### src/rtl/dense_neuron_mac.sv
// rtl/dense_neuron_mac.sv - streaming multiply-accumulate for one dense-layer neuron
// Takes N_INPUTS activation/weight beats, adds a bias, and holds the sum until downstream takes it.
module dense_neuron_mac #(
  parameter int WIDTH    = 8,
  parameter int N_INPUTS = 4
) (
  input  logic                        clk,
  input  logic                        rst_n,
  input  logic                        in_valid,
  output logic                        in_ready,
  input  logic signed [WIDTH-1:0]     data_in,
  input  logic signed [WIDTH-1:0]     weight_in,
  input  logic signed [2*WIDTH-1:0]   bias,
  output logic                        out_valid,
  input  logic                        out_ready,
  output logic signed [4*WIDTH-1:0]   acc_out
);

  typedef enum logic [1:0] {IDLE, ACCUM, DONE} state_t;

  localparam logic [7:0] LAST = 8'(N_INPUTS - 1);

  state_t                      state;
  logic [7:0]                  cnt;
  logic signed [4*WIDTH-1:0]   acc;
  logic signed [2*WIDTH-1:0]   prod;
  logic signed [4*WIDTH-1:0]   prod_ext;
  logic signed [4*WIDTH-1:0]   bias_ext;

  assign prod     = data_in * weight_in;
  assign prod_ext = {{(2*WIDTH){prod[2*WIDTH-1]}}, prod};
  assign bias_ext = {{(2*WIDTH){bias[2*WIDTH-1]}}, bias};
  assign acc_out  = acc;

  // in_ready/out_valid are registered alongside the state so they decode nothing combinationally
  always_ff @(posedge clk or negedge rst_n) begin
    if (!rst_n) begin
      state     <= IDLE;
      cnt       <= 8'd0;
      acc       <= '0;
      in_ready  <= 1'b1;
      out_valid <= 1'b0;
    end else begin
      case (state)
        IDLE, ACCUM: begin
          if (in_valid && in_ready) begin
            acc <= ((state == IDLE) ? bias_ext : acc) + prod_ext;
            if (cnt == LAST) begin
              state     <= DONE;
              cnt       <= 8'd0;
              in_ready  <= 1'b0;
              out_valid <= 1'b1;
            end else begin
              state <= ACCUM;
              cnt   <= cnt + 8'd1;
            end
          end
        end
        DONE: begin
          if (out_ready) begin
            state     <= IDLE;
            in_ready  <= 1'b1;
            out_valid <= 1'b0;
          end
        end
        default: begin
          state     <= IDLE;
          cnt       <= 8'd0;
          in_ready  <= 1'b1;
          out_valid <= 1'b0;
        end
      endcase
    end
  end

endmodule

### config.mk
export PLATFORM = asap7
export DESIGN_NAME = dense_neuron_mac
export DESIGN_NICKNAME = d
export VERILOG_FILES = /design/src/rtl/dense_neuron_mac.sv
export SDC_FILE = /design/constraint.sdc
export NUM_CORES = 1
export LEC_CHECK = 0
export BUFFER_PORTS_ARGS = -buffer_cell BUFx4_ASAP7_75t_R
export CAP_MARGIN = 20
export CORE_MARGIN = 1.2
export CORE_UTILIZATION = 40
export CORNER = BC
export CTS_CLUSTER_DIAMETER = 40
export CTS_CLUSTER_SIZE = 14
export DETAILED_ROUTE_END_ITERATION = 12
export PLACE_DENSITY = 0.71
export SETUP_SLACK_MARGIN = 2.0
export SKIP_LAST_GASP = 1
export SLEW_MARGIN = 15
export SYNTH_ARGS = -nofsm -noshare
export SYNTH_HDL_FRONTEND = slang
export SYNTH_SLANG_ARGS = --single-unit
### constraint.sdc
# times in ps, capacitances in fF
create_clock -name clk -period 1115 [get_ports clk]
set_clock_uncertainty 20 [all_clocks]
set_input_delay 111.5 -clock clk [delete_from_list [all_inputs] [get_ports clk]]
set_output_delay 111.5 -clock clk [all_outputs]
set_load 1 [all_outputs]
After elaboration in Yosys (flattened, before gate mapping)
Cells that the tools add are included.

word-level totals
  bits of input ports = 36
  logic and storage cells = 38
  output and inout bits = 34
  register bits after elaboration = 44

cells by class
  $mul = 1
  bitwise operators = 1
  equality and inequality tests = 6
  $add $sub $neg = 2
  mux-type cells = 16
  reduce and logical (&&, ||, !) cells = 7

operators by type and width
  kind                                                                   number
  32-bit by 16-bit adder with 32-bit output                              1
  32-bit 2-to-1 mux                                                      1
  8-bit by 8-bit multiplier with 16-bit output                           1
  8-bit 2-to-1 mux                                                       2
  8-bit case mux with 2 select lines                                     1
  8-bit by 1-bit adder with 8-bit output, second input constant          1
  8-bit by 2-bit equality test with 1-bit output, second input constant  1
  1-bit 2-to-1 mux                                                       6
  2-bit 2-to-1 mux                                                       3
  2-bit != test, second input constant                                   3
  2-bit AND reduction                                                    3
  1-bit case mux with 2 select lines                                     2
  2-bit case mux with 2 select lines                                     1
  3-bit AND reduction                                                    1
  2-bit by 1-bit equality test with 1-bit output, second input constant  1
  2-bit equality test, second input constant                             1
  2-bit logical NOT                                                      1
  2-bit OR reduction                                                     1
  1-bit logical AND                                                      1
  1-bit inverter                                                         1

Depth between registers and ports, before layout
Gate-level depths: netlist of the first run.

  depth after elaboration = 4
  depth in mapped cells = 26

Least setup slack after synthesis of the first run
OpenSTA, ideal clock, no wires.

  kind = input to register
  start = in data_in[7]
  end = reg acc[26] (netlist: acc_out[26])
  data arrival time = 701.5 ps
  setup slack = 378.9 ps
  stages = 21
  path buffers = 5
  data required time = 1080.3 ps
  cell sequence = BUFx3 BUFx2 BUFx2 AND2x2 BUFx2 BUFx2 AOI21x1 FAx1 XNOR2x2 FAx1 OR2x2 AND3x1 OA31x2 OR4x1 OR5x1 OA211x2 OA31x2 OA21x2 OA21x2 XOR2x2 OA21x2

on the way
  longest elaborated chain between the ends = 2

RTL lines
  element                                       RTL line  source
  start: declaration                            11        input logic signed [WIDTH-1:0] data_in,
  8-bit by 8-bit multiplier with 16-bit output  30        assign prod = data_in * weight_in;
  32-bit by 16-bit adder with 32-bit output     47        acc <= ((state == IDLE) ? bias_ext : acc) + prod_ext;
  end signal: assignment                        47
  end: declaration                              25        logic signed [4*WIDTH-1:0] acc;

Every way passes these cells.
A chain may end at the register's enable or synchronous reset.

Worst setup path after layout of the first run
  start = reg state[1]
  end = reg acc[27] (netlist: acc_out[27])

on the way
  longest elaborated chain between the ends = 3

RTL lines
  element                                                                              RTL line  source
  start: declaration                                                                   23        state_t state;
  start signal: assignment                                                             38        state <= IDLE;
  start signal: assignment                                                             49        state <= DONE;
  start signal: assignment                                                             54        state <= ACCUM;
  2-bit logical NOT or 2-bit by 1-bit equality test with 1-bit output (tied branches)  44, 47
  32-bit 2-to-1 mux or 2-bit OR reduction (tied branches)                              47, 44
  32-bit by 16-bit adder with 32-bit output or 2-bit AND reduction (tied branches)     -

Parallel ways exist; a longest one is shown, timed or not.

==> results.ini, run 1 <==
[global_route]
grt_overflow = 0
grt_pass1_vias = 9106
track_usage_pct = 8.24
grt_pass1_wl_um = 4730
grt_start_max_net_pins = 47

[final_layout]
syn2layout_area_growth_pct = 6.57
nFillCells = 1644
diodes = 0
final_layout_size_suffix_gt1_share_pct = 39.1
nets = 1307

[sta]
finalSetupViolations = 0
final.period_utilization_pct = 73.5
drv_slew = 0
fin_crit_ps = 820
max_freq_mhz = 1220
rsz0062_at_grt = no
tns_ps = 0
tightest_slew_ps = 195
relSlewSlack_pct = 39.0
hold_violations = 0

[clock_network]
post-cts-setup-buffer-count = 0
cts.sinks = 44
cts_tree = done
cts_resized = 0
cts_max_level = 2
ctsRootBufferMaster = BUFx4
cts_hold_buf = 0
clock_path_buffers = 2
clkTransAtPathRegs_ps = 22
cts_made_buffers = 5
clock_latency_ps = 45

[route]
wl_m2_um = 1200
detail-route-antenna-nets = 0
wl_per_cell_um = 2.26
wl_um = 3000
route.m4.wl_um = 337
drtPass1Iterations = 4
wl_m3_um = 1400
drt_iter0_markers = 286
drc = 0
vias = 10300
viasPerCell = 7.75

[worst_setup_path]
crit_fanout = 26
start_kind = flip-flop
end_kind = flip-flop
arrival_ps = 831
required_ps = 1126
worstSetupPathType = reg2reg

[floorplan]
die_x_um = 20.9
io_pins = 70
core_area_um2 = 333
die_h_um = 20.9
initial_core_util_pct = 41.1
rows = 67
die_area_um2 = 437

[logic_synthesis]
synth_top_cell_by_area = DFFASRHQNx1
synth_cells = 1136
postSynthAreaPerCell_um2 = 0.121
synth_area_um2 = 137
synth_ff_type = DFFASRHQNx1
synthTopCellsByArea = DFFASRHQNx1, FAx1, XNOR2x2
ys_async_sr_fraction_pct = 100
synth_top_area_share_pct = 12.2
synth_cell_types = 42
yosysMostFrequentCell = INVx1
synthTopCellsByCount = INVx1, XNOR2x2, FAx1
yosysWarnings = 1
ys_seq_elements = 44
seq_area_frac_synth_pct = 12.2

[run_status]
status = finished, final reports clean

[placed_design]
hpwlAfterDp_um = 2430
io_buffers = 69
gp_congestion = 0.589

[worst_hold_path]
hp-class = reg2reg

[run]
maxCapViolCount = 0

-- worst max-delay path, cell delays in order, from the launching register on --
cell and delay [ps]:
DFFASRHQNx1 96, NAND2x1 86, NOR2x1 17, AO21x1 22, FAx1 42, FAx1 53
NOR2x1 19, FAx1 88, OR3x1 32, INVx1 14, NOR2x1 16, FAx1 34
INVx1 16, FAx1 27, OA221x2 23, NOR3x1 12, AO221x1 30, AO32x1 31
AND2x2 17, AOI221x1 21, OA211x2 31, OAI21x1 12, XNOR2x2 22, OA21x2 14
-- sequential cells by signal, summed over array words and instances (netlist names) --
signal     flops
state          2
out_valid      1
acc_out       32
in_ready       1
cnt            8
-- final timing paths --
kind	end	slack, ps	cells after the start	start
worst max-delay path	acc_out[27]	295	23	state[1]
worst min-delay path	acc_out[9]	19	1	acc_out[9]
worst max register to register	acc_out[27]	295	23	state[1]
worst min register to register	acc_out[9]	19	1	acc_out[9]
max in group asynchronous	in_ready	968	1	rst_n
min in group asynchronous	acc_out[0]	54	1	rst_n
-- cells by family after synthesis --
logic type      Yosys count  synth area share (%)
xor+xnor                143                  16.8
buf+inv                 220                  8.74
simple gates            366                  24.6
flops                    44                  12.2
other cells               1                0.0319
compound gates          271                  24.8
fa+ha+maj                91                  12.9
-- stage by stage --
step | instance area, um^2 | util [%] | hold WS, ps | instances | setup slack, ps
2_1_floorplan | 139 | - | 16.9 | 1179 | 379
3_3_place_gp | 145 | 43.5 | 18.0 | 1320 | 317
3_5_place_dp | 145 | 43.5 | 18.4 | 1320 | 306
4_1_cts | 146 | 43.8 | 18.6 | 1328 | 302
5_1_grt | 146 | 43.8 | 21.1 | 1328 | 263
6_report | 146 | 43.8 | 19.1 | 1328 | 295
-- metal layers --
metal / part of all wire, % / vias up / GRT usage, %
M1: - / 3726 / -
M7: 0 / - / 0
M6: 0 / 0 / 0
M2: 40 / 5839 / 21.3
M3: 47 / 680 / 15.8
M5: 2.0 / 0 / 1.42
M4: 11 / 53 / 1.60
-- cells in the final DEF (no fill, tap or decap), drive strengths merged, types with 4 or more instances in the layout --
| cell type | n |
|---|---|
| OR4 | 25 |
| AO32 | 6 |
| INV | 156 |
| AO21 | 72 |
| AND3 | 42 |
| AO221 | 4 |
| AND2 | 69 |
| OAI21 | 28 |
| DFFASRHQN | 44 |
| XNOR2 | 85 |
| AND4 | 18 |
| OR5 | 13 |
| TIEHI | 44 |
| OR2 | 40 |
| OA22 | 4 |
| MAJ | 13 |
| OA211 | 28 |
| XOR2 | 58 |
| FA | 78 |
| OR3 | 39 |
| OA21 | 54 |
| NAND2 | 58 |
| NAND3 | 4 |
| OA31 | 17 |
| AOI21 | 19 |
| NOR2 | 49 |
| AOI211 | 7 |
| AND5 | 6 |
| AO211 | 10 |
| BUF | 79 |
| AO31 | 8 |
-- final cells by class --
type / instances / area [um^2] / area share, %
repair buffers: 72 / 7.30 / 5.00
clock inverters: 1 / 0.102 / 0.0699
well taps: 134 / 3.91 / 2.68
clock buffers: 7 / 0.977 / 0.669
tie cells: 44 / 1.92 / 1.32
inverters: 155 / 6.79 / 4.65
flip-flops and latches: 44 / 16.7 / 11.4
multi-input cells: 871 / 108 / 74.2
Power of run 1 is not shown: default switching activity piles up to over one toggle a cycle in this logic, so the estimate is an artifact.
==> inputs of run 2 (changes only) <==
Settings changed: ABC_AREA set to 1, PLACE_DENSITY 0.71 to 0.73.
Clock period 1115 ps to 736 ps, I/O delays scaled along.
==> run 2 against run 1 <==
- clock-buffer cell count is 2 lower
- hold slack worse by 6.7 ps
- utilization is 0.59 points lower
- die area is 3.3% higher
- maximum frequency is 19% higher
- flip-flop and latch count stayed put
- critical endpoint unchanged
- synthesized cell count is 10% higher
- largest cell class unchanged
- area after synthesis is 3.7% higher
- via count is 3.7% lower
==> results.ini, run 2 <==
[run_status]
status = finished, final reports clean

[placed_design]
gp_congestion = 0.565  ; -4.2%
io_buffers = 69  ; unchanged
hpwlAfterDp_um = 2320  ; -4.7%

[worst_setup_path]
r2r.worst_path.cells = 19  ; -17%
r2r_slack_ps = 47  ; -248 ps
worstSetupPathType = reg2reg
critical_path.top_delay_family = simple AND/OR/NAND/NOR gates
required_ps = 747  ; -380 ps
start_kind = flip-flop
worst-path-buf-inv = 3  ; +1
path_cells = AND2x2 -> INVx1 -> BUFx3 -> AO21x1 -> XOR2x2 -> FAx1 -> INVx1 -> OAI21x1 -> NAND3x1 -> NAND2x1 -> XOR2x2 -> NOR2x2 -> NOR2x2 -> NAND2x2 -> NOR2x1 -> NAND3x1 -> AND3x1 -> OAI21x1 -> NAND2x2
end_kind = flip-flop
crit_fanout = 31  ; +19%
timing.rr.end = acc_out[27]
slowest_stage = FAx1
critPathMaxStageDelay_ps = 143  ; +46 ps
r2r-start = state[1]
arrival_ps = 699  ; -132 ps

[final_layout]
diodes = 0  ; unchanged
mostFrequentLayoutCell = INVx1
largest_reg_flops = 32  ; unchanged
mostFrequentLayoutCells = INVx1, NAND2x1, AO21x1
register_area_um2 = 16.7  ; unchanged
nets = 1438  ; +10%
final_layout_size_suffix_gt1_share_pct = 23.3  ; -16 points
syn2layout_area_growth_pct = 6.57  ; about the same
multi_input_comb_area_um2 = 110  ; +1.7%
nFillCells = 1748  ; +6.3%

[logic_synthesis]
ys_async_sr_fraction_pct = 100  ; unchanged
synth_cells = 1253  ; +10%
ys_seq_elements = 44  ; unchanged
seq_area_frac_synth_pct = 11.7  ; -0.43 points
synth_top_cell_by_area = DFFASRHQNx1
synth_top_area_share_pct = 11.7  ; -0.43 points
synthTopCellsByArea = DFFASRHQNx1, FAx1, NAND2x1
yosysWarnings = 1  ; unchanged
yosysMostFrequentCell = INVx1
synthTopCellsByCount = INVx1, NAND2x1, AO21x1
synth_area_um2 = 142  ; +3.7%
synth_ff_type = DFFASRHQNx1
synth_cell_types = 42  ; unchanged
postSynthAreaPerCell_um2 = 0.113  ; -6.0%

[global_route]
grt_overflow = 0  ; unchanged
grt_pass1_vias = 9482  ; +4.1%
grt_start_max_net_pins = 48  ; +2.1%
track_usage_pct = 7.39  ; -0.85 points
grt_pass1_wl_um = 4520  ; -4.5%

[route]
drc = 0  ; unchanged
vias = 9922  ; -3.7%
viasPerCell = 6.78  ; -13%
drt_iter0_markers = 157  ; -45%
wl_per_cell_um = 1.86  ; -18%
drtPass1Iterations = 4  ; unchanged
detail-route-antenna-nets = 0  ; unchanged
wl_um = 2720  ; -9.2%

[sta]
tns_ps = 0  ; unchanged
max_freq_mhz = 1450  ; +19%
rsz0062_at_grt = no
final.period_utilization_pct = 93.6  ; +20 points
fin_crit_ps = 689  ; -131 ps
drv_slew = 0  ; unchanged
relSlewSlack_pct = 33.8  ; -5.2 points
tightest_slew_ps = 212  ; +16.6 ps
hold_violations = 0  ; unchanged
whs_ps = 12.3  ; -6.74 ps
finalSetupViolations = 0  ; unchanged

[clock_network]
clock_latency_ps = 46  ; about the same
ctsRootBufferMaster = BUFx4
cts_max_level = 2  ; unchanged
clock_path_buffers = 2  ; unchanged
clkTransAtPathRegs_ps = 24  ; +2 ps
cts_hold_buf = 0  ; unchanged
cts_made_buffers = 5  ; unchanged
cts_tree = done
cts.sinks = 44  ; unchanged
post-cts-setup-buffer-count = 0  ; unchanged
cts_resized = 0  ; unchanged

[run]
maxCapViolCount = 0  ; unchanged

[floorplan]
io_pins = 70  ; unchanged
die_h_um = 21.2  ; +1.6%
die_area_um2 = 451  ; +3.3%
rows = 69  ; +3.0%
initial_core_util_pct = 40.6  ; -0.55 points
core_area_um2 = 350  ; +5.1%
die_x_um = 21.2  ; +1.6%

[worst_hold_path]
hp-class = in2async

## run 2: cell count changes in the layout (fill, tap and decap cells not counted), moves of 39 or more
cell	delta
NAND2x1	+103
INVx1	+70
XNOR2x2	-68
AOI21x1	+67
OAI21x1	+55
NOR2x1	+47
OR3x1	-39
## run 2: logic make-up (layout without fill, tap and decap cells)
group	after synthesis	in the layout	synth area share [%]
AND/OR/NAND/NOR	454	454	33.5
other	1	44	0.0308
buffers and inverters	284	313	10.7
adder cells (fa/ha/maj)	80	80	11.4
XOR/XNOR	89	89	10.1
flip-flops	44	44	11.7
AO/OA/AOI/OAI	301	301	22.6
## run 2: worst max-delay path by stage
stage / start / end / slack (ps) / cells past startpoint
2_1_floorplan: weight_in[3] / acc_out[31] / 78 / 20
3_3_place_gp: data_in[7] / acc_out[27] / 63 / 21
3_5_place_dp: data_in[7] / acc_out[27] / 52 / 21
4_1_cts: state[1] / acc_out[27] / 55 / 19
5_1_grt: state[1] / acc_out[27] / 26 / 20
6_report: state[1] / acc_out[27] / 47 / 19
## run 2: through the flow
step           util (%)  instance area [um^2]  instances  setup WS [ps]
6_report           43.2                   151       1463           47.4
5_1_grt            43.2                   151       1463           26.4
4_1_cts            43.2                   151       1463           55.5
3_5_place_dp       43.0                   151       1455           52.0
3_3_place_gp       43.0                   151       1455           63.3
2_1_floorplan         -                   144       1296           78.4
## run 2: metal layers
| metal | part of all wire, % | track usage, % | routed length, um |
|---|---|---|---|
| M7 | 0 | 0 | 0 |
| M6 | 0 | 0 | 0 |
| M5 | 2.2 | 1.24 | 61 |
| M4 | 8.2 | 1.36 | 224 |
| M3 | 54 | 16.4 | 1470 |
| M2 | 36 | 16.5 | 970 |
## run 2: area by class of cell
class,count,share of cell area (%)
Multi-Input combinational cell,924,72.8
Sequential cell,44,11.0
Tie cell,44,1.27
Timing Repair Buffer,75,5.04
Tap cell,138,2.66
Inverter,230,6.71
Clock buffer,5,0.337
Clock inverter,3,0.173
## run 2: worst reg2reg max path, stage delays in order, from the launching register on
cell         delay [ps]
DFFASRHQNx1          71
AND2x2               37
INVx1                15
BUFx3                33
AO21x1               43
XOR2x2               29
FAx1                143
INVx1                67
OAI21x1              29
NAND3x1              20
NAND2x1              16
XOR2x2               27
NOR2x2               12
NOR2x2               14
NAND2x2              16
NOR2x1               16
NAND3x1              19
AND3x1               23
OAI21x1              11
NAND2x2              11
Power of run 2 is left out for the same reason.
==> inputs of run 3 (changes only) <==
Settings changed: PLACE_DENSITY 0.73 to 0.71.
Clock period 736 ps to 850 ps, I/O delays scaled along.
==> run 3 against run 2 <==
- setup slack better by 97 ps
- final area hardly changed
- global-route usage is 0.18 points higher
- flip-flop and latch count stayed put
- sequential share of layout area hardly changed
- non-clock buffer count stayed put
- critical path type unchanged
- hold slack better by 7.7 ps
==> results.ini, run 3 (same netlist as run 2, synthesis figures left out) <==
[floorplan]
die_x_um = 21.2  ; unchanged
io_pins = 70  ; unchanged
rows = 69  ; unchanged
die_area_um2 = 451  ; unchanged
die_h_um = 21.2  ; unchanged
core_area_um2 = 350  ; unchanged
initial_core_util_pct = 40.6  ; unchanged

[final_layout]
mostFrequentLayoutCells = INVx1, NAND2x1, AO21x1
final_layout_size_suffix_gt1_share_pct = 23.3  ; unchanged
mostFrequentLayoutCell = INVx1
fin_cells = 1463  ; unchanged
multi_input_comb_area_um2 = 110  ; unchanged
register_area_um2 = 16.7  ; unchanged
nets = 1438  ; unchanged
diodes = 0  ; unchanged
largest_reg_flops = 32  ; unchanged
nFillCells = 1785  ; +2.1%
syn2layout_area_growth_pct = 6.59  ; about the same
design_area_um2 = 151  ; about the same

[route]
detail-route-antenna-nets = 0  ; unchanged
drtPass1Iterations = 4  ; unchanged
drc = 0  ; unchanged
drt_iter0_markers = 117  ; -25%
viasPerCell = 6.77  ; -0.11%
vias = 9911  ; -0.11%
wl_um = 2780  ; +1.9%
wl_per_cell_um = 1.90  ; +1.9%

[global_route]
grt_overflow = 0  ; unchanged
track_usage_pct = 7.57  ; +0.18 points
grt_start_max_net_pins = 49  ; +2.1%
grt_pass1_vias = 9768  ; +3.0%
grt_pass1_wl_um = 4610  ; +1.9%

[clock_network]
cts.sinks = 44  ; unchanged
cts_max_level = 2  ; unchanged
cts_made_buffers = 5  ; unchanged
clock_path_buffers = 2  ; unchanged
ctsRootBufferMaster = BUFx4
cts_hold_buf = 0  ; unchanged
post-cts-setup-buffer-count = 0  ; unchanged
cts_resized = 0  ; unchanged
clock_latency_ps = 45  ; about the same
cts_tree = done
clkTransAtPathRegs_ps = 20  ; -3 ps

[sta]
max_freq_mhz = 1420  ; -2.4%
rsz0062_at_grt = no
relSlewSlack_pct = 35.3  ; +1.4 points
fin_crit_ps = 706  ; +17.1 ps
setup_ws_ps = 144  ; +96.9 ps
tightest_slew_ps = 207  ; -4.61 ps
tns_ps = 0  ; unchanged
hold_violations = 0  ; unchanged
finalSetupViolations = 0  ; unchanged
final.period_utilization_pct = 83.0  ; -11 points
drv_slew = 0  ; unchanged

[run_status]
status = finished, final reports clean

[worst_setup_path]
worstSetupPathType = reg2reg
arrival_ps = 718  ; +19 ps
r2r_slack_ps = 144  ; +97 ps
r2r-start = state[1]
timing.rr.end = acc_out[27]
required_ps = 862  ; +116 ps
start_kind = flip-flop
end_kind = flip-flop
crit_fanout = 29  ; -6.5%
r2r.worst_path.cells = 18  ; -1

[run]
maxCapViolCount = 0  ; unchanged

[placed_design]
pre_cts_ws_ps = 147  ; +95.4 ps
place_area_um2 = 151  ; about the same
io_buffers = 69  ; unchanged
dpl.cell_count = 1455  ; unchanged
hpwlAfterDp_um = 2310  ; -0.13%
gp_congestion = 0.575  ; +1.8%

[worst_hold_path]
min-delay-start = acc_out[1]
hold_end = acc_out[1]
hp-class = reg2reg
min_path_cells = 1

==> run 3: changes by cell type in the layout (fill, tap and decap cells not counted), sizes merged <==
cell,previous run,this run
BUF,80,81
INV,233,232
==> run 3: worst max-delay path by stage <==
| stage | start | endpoint | slack (ps) | cells after the start |
|---|---|---|---|---|
| 3_5_place_dp | data_in[7] | acc_out[27] | 147 | 20 |
| 5_1_grt | state[1] | acc_out[27] | 117 | 18 |
| 6_report | state[1] | acc_out[27] | 144 | 18 |
| 3_3_place_gp | data_in[7] | acc_out[27] | 155 | 20 |
| 4_1_cts | state[1] | acc_out[27] | 148 | 18 |
| 2_1_floorplan | weight_in[3] | acc_out[31] | 181 | 20 |
==> run 3: area by class of cell <==
type                       instances  area share [%]
sequential                        44            11.0
inverter                         230            6.71
clock buffer                       6           0.453
multi-input combinational        924            72.8
tap                              138            2.66
tie                               44            1.27
clock inverter                     2           0.116
timing repair buffer              75            5.00
==> run 3: critical path, cell delays in order (launching register included) <==
cell         delay [ps]
DFFASRHQNx1          70
AND2x2               33
INVx1                76
AO21x1               31
XOR2x2               29
FAx1                140
INVx1                66
OAI21x1              30
NAND3x1              20
NAND2x1              16
XOR2x2               27
NOR2x2               11
NOR2x2               14
NAND2x2              16
NOR2x1               15
NAND3x1              18
AND3x1               22
OAI21x1              11
NAND2x2              11
==> run 3: routing by layer <==
layer | vias up | share of wire (%) | global-route usage (%) | wire [um]
M4 | 54 | 8.0 | 1.76 | 221
M7 | - | 0 | 0 | 0
M5 | 0 | 1.6 | 0.964 | 45
M6 | 0 | 0 | 0 | 0
M2 | 5637 | 35 | 15.8 | 958
M3 | 390 | 56 | 17.7 | 1550
M1 | 3830 | - | - | -
==> run 3: per-stage QoR <==
| stage | util [%] | hold slack (ps) |
|---|---|---|
| floorplan | - | 17.9 |
| global placement | 43.0 | 19.1 |
| detailed placement | 43.0 | 19.2 |
| CTS | 43.3 | 19.8 |
| global route | 43.3 | 21.2 |
| finish | 43.3 | 20.0 |
Power of run 3 is left out for the same reason.
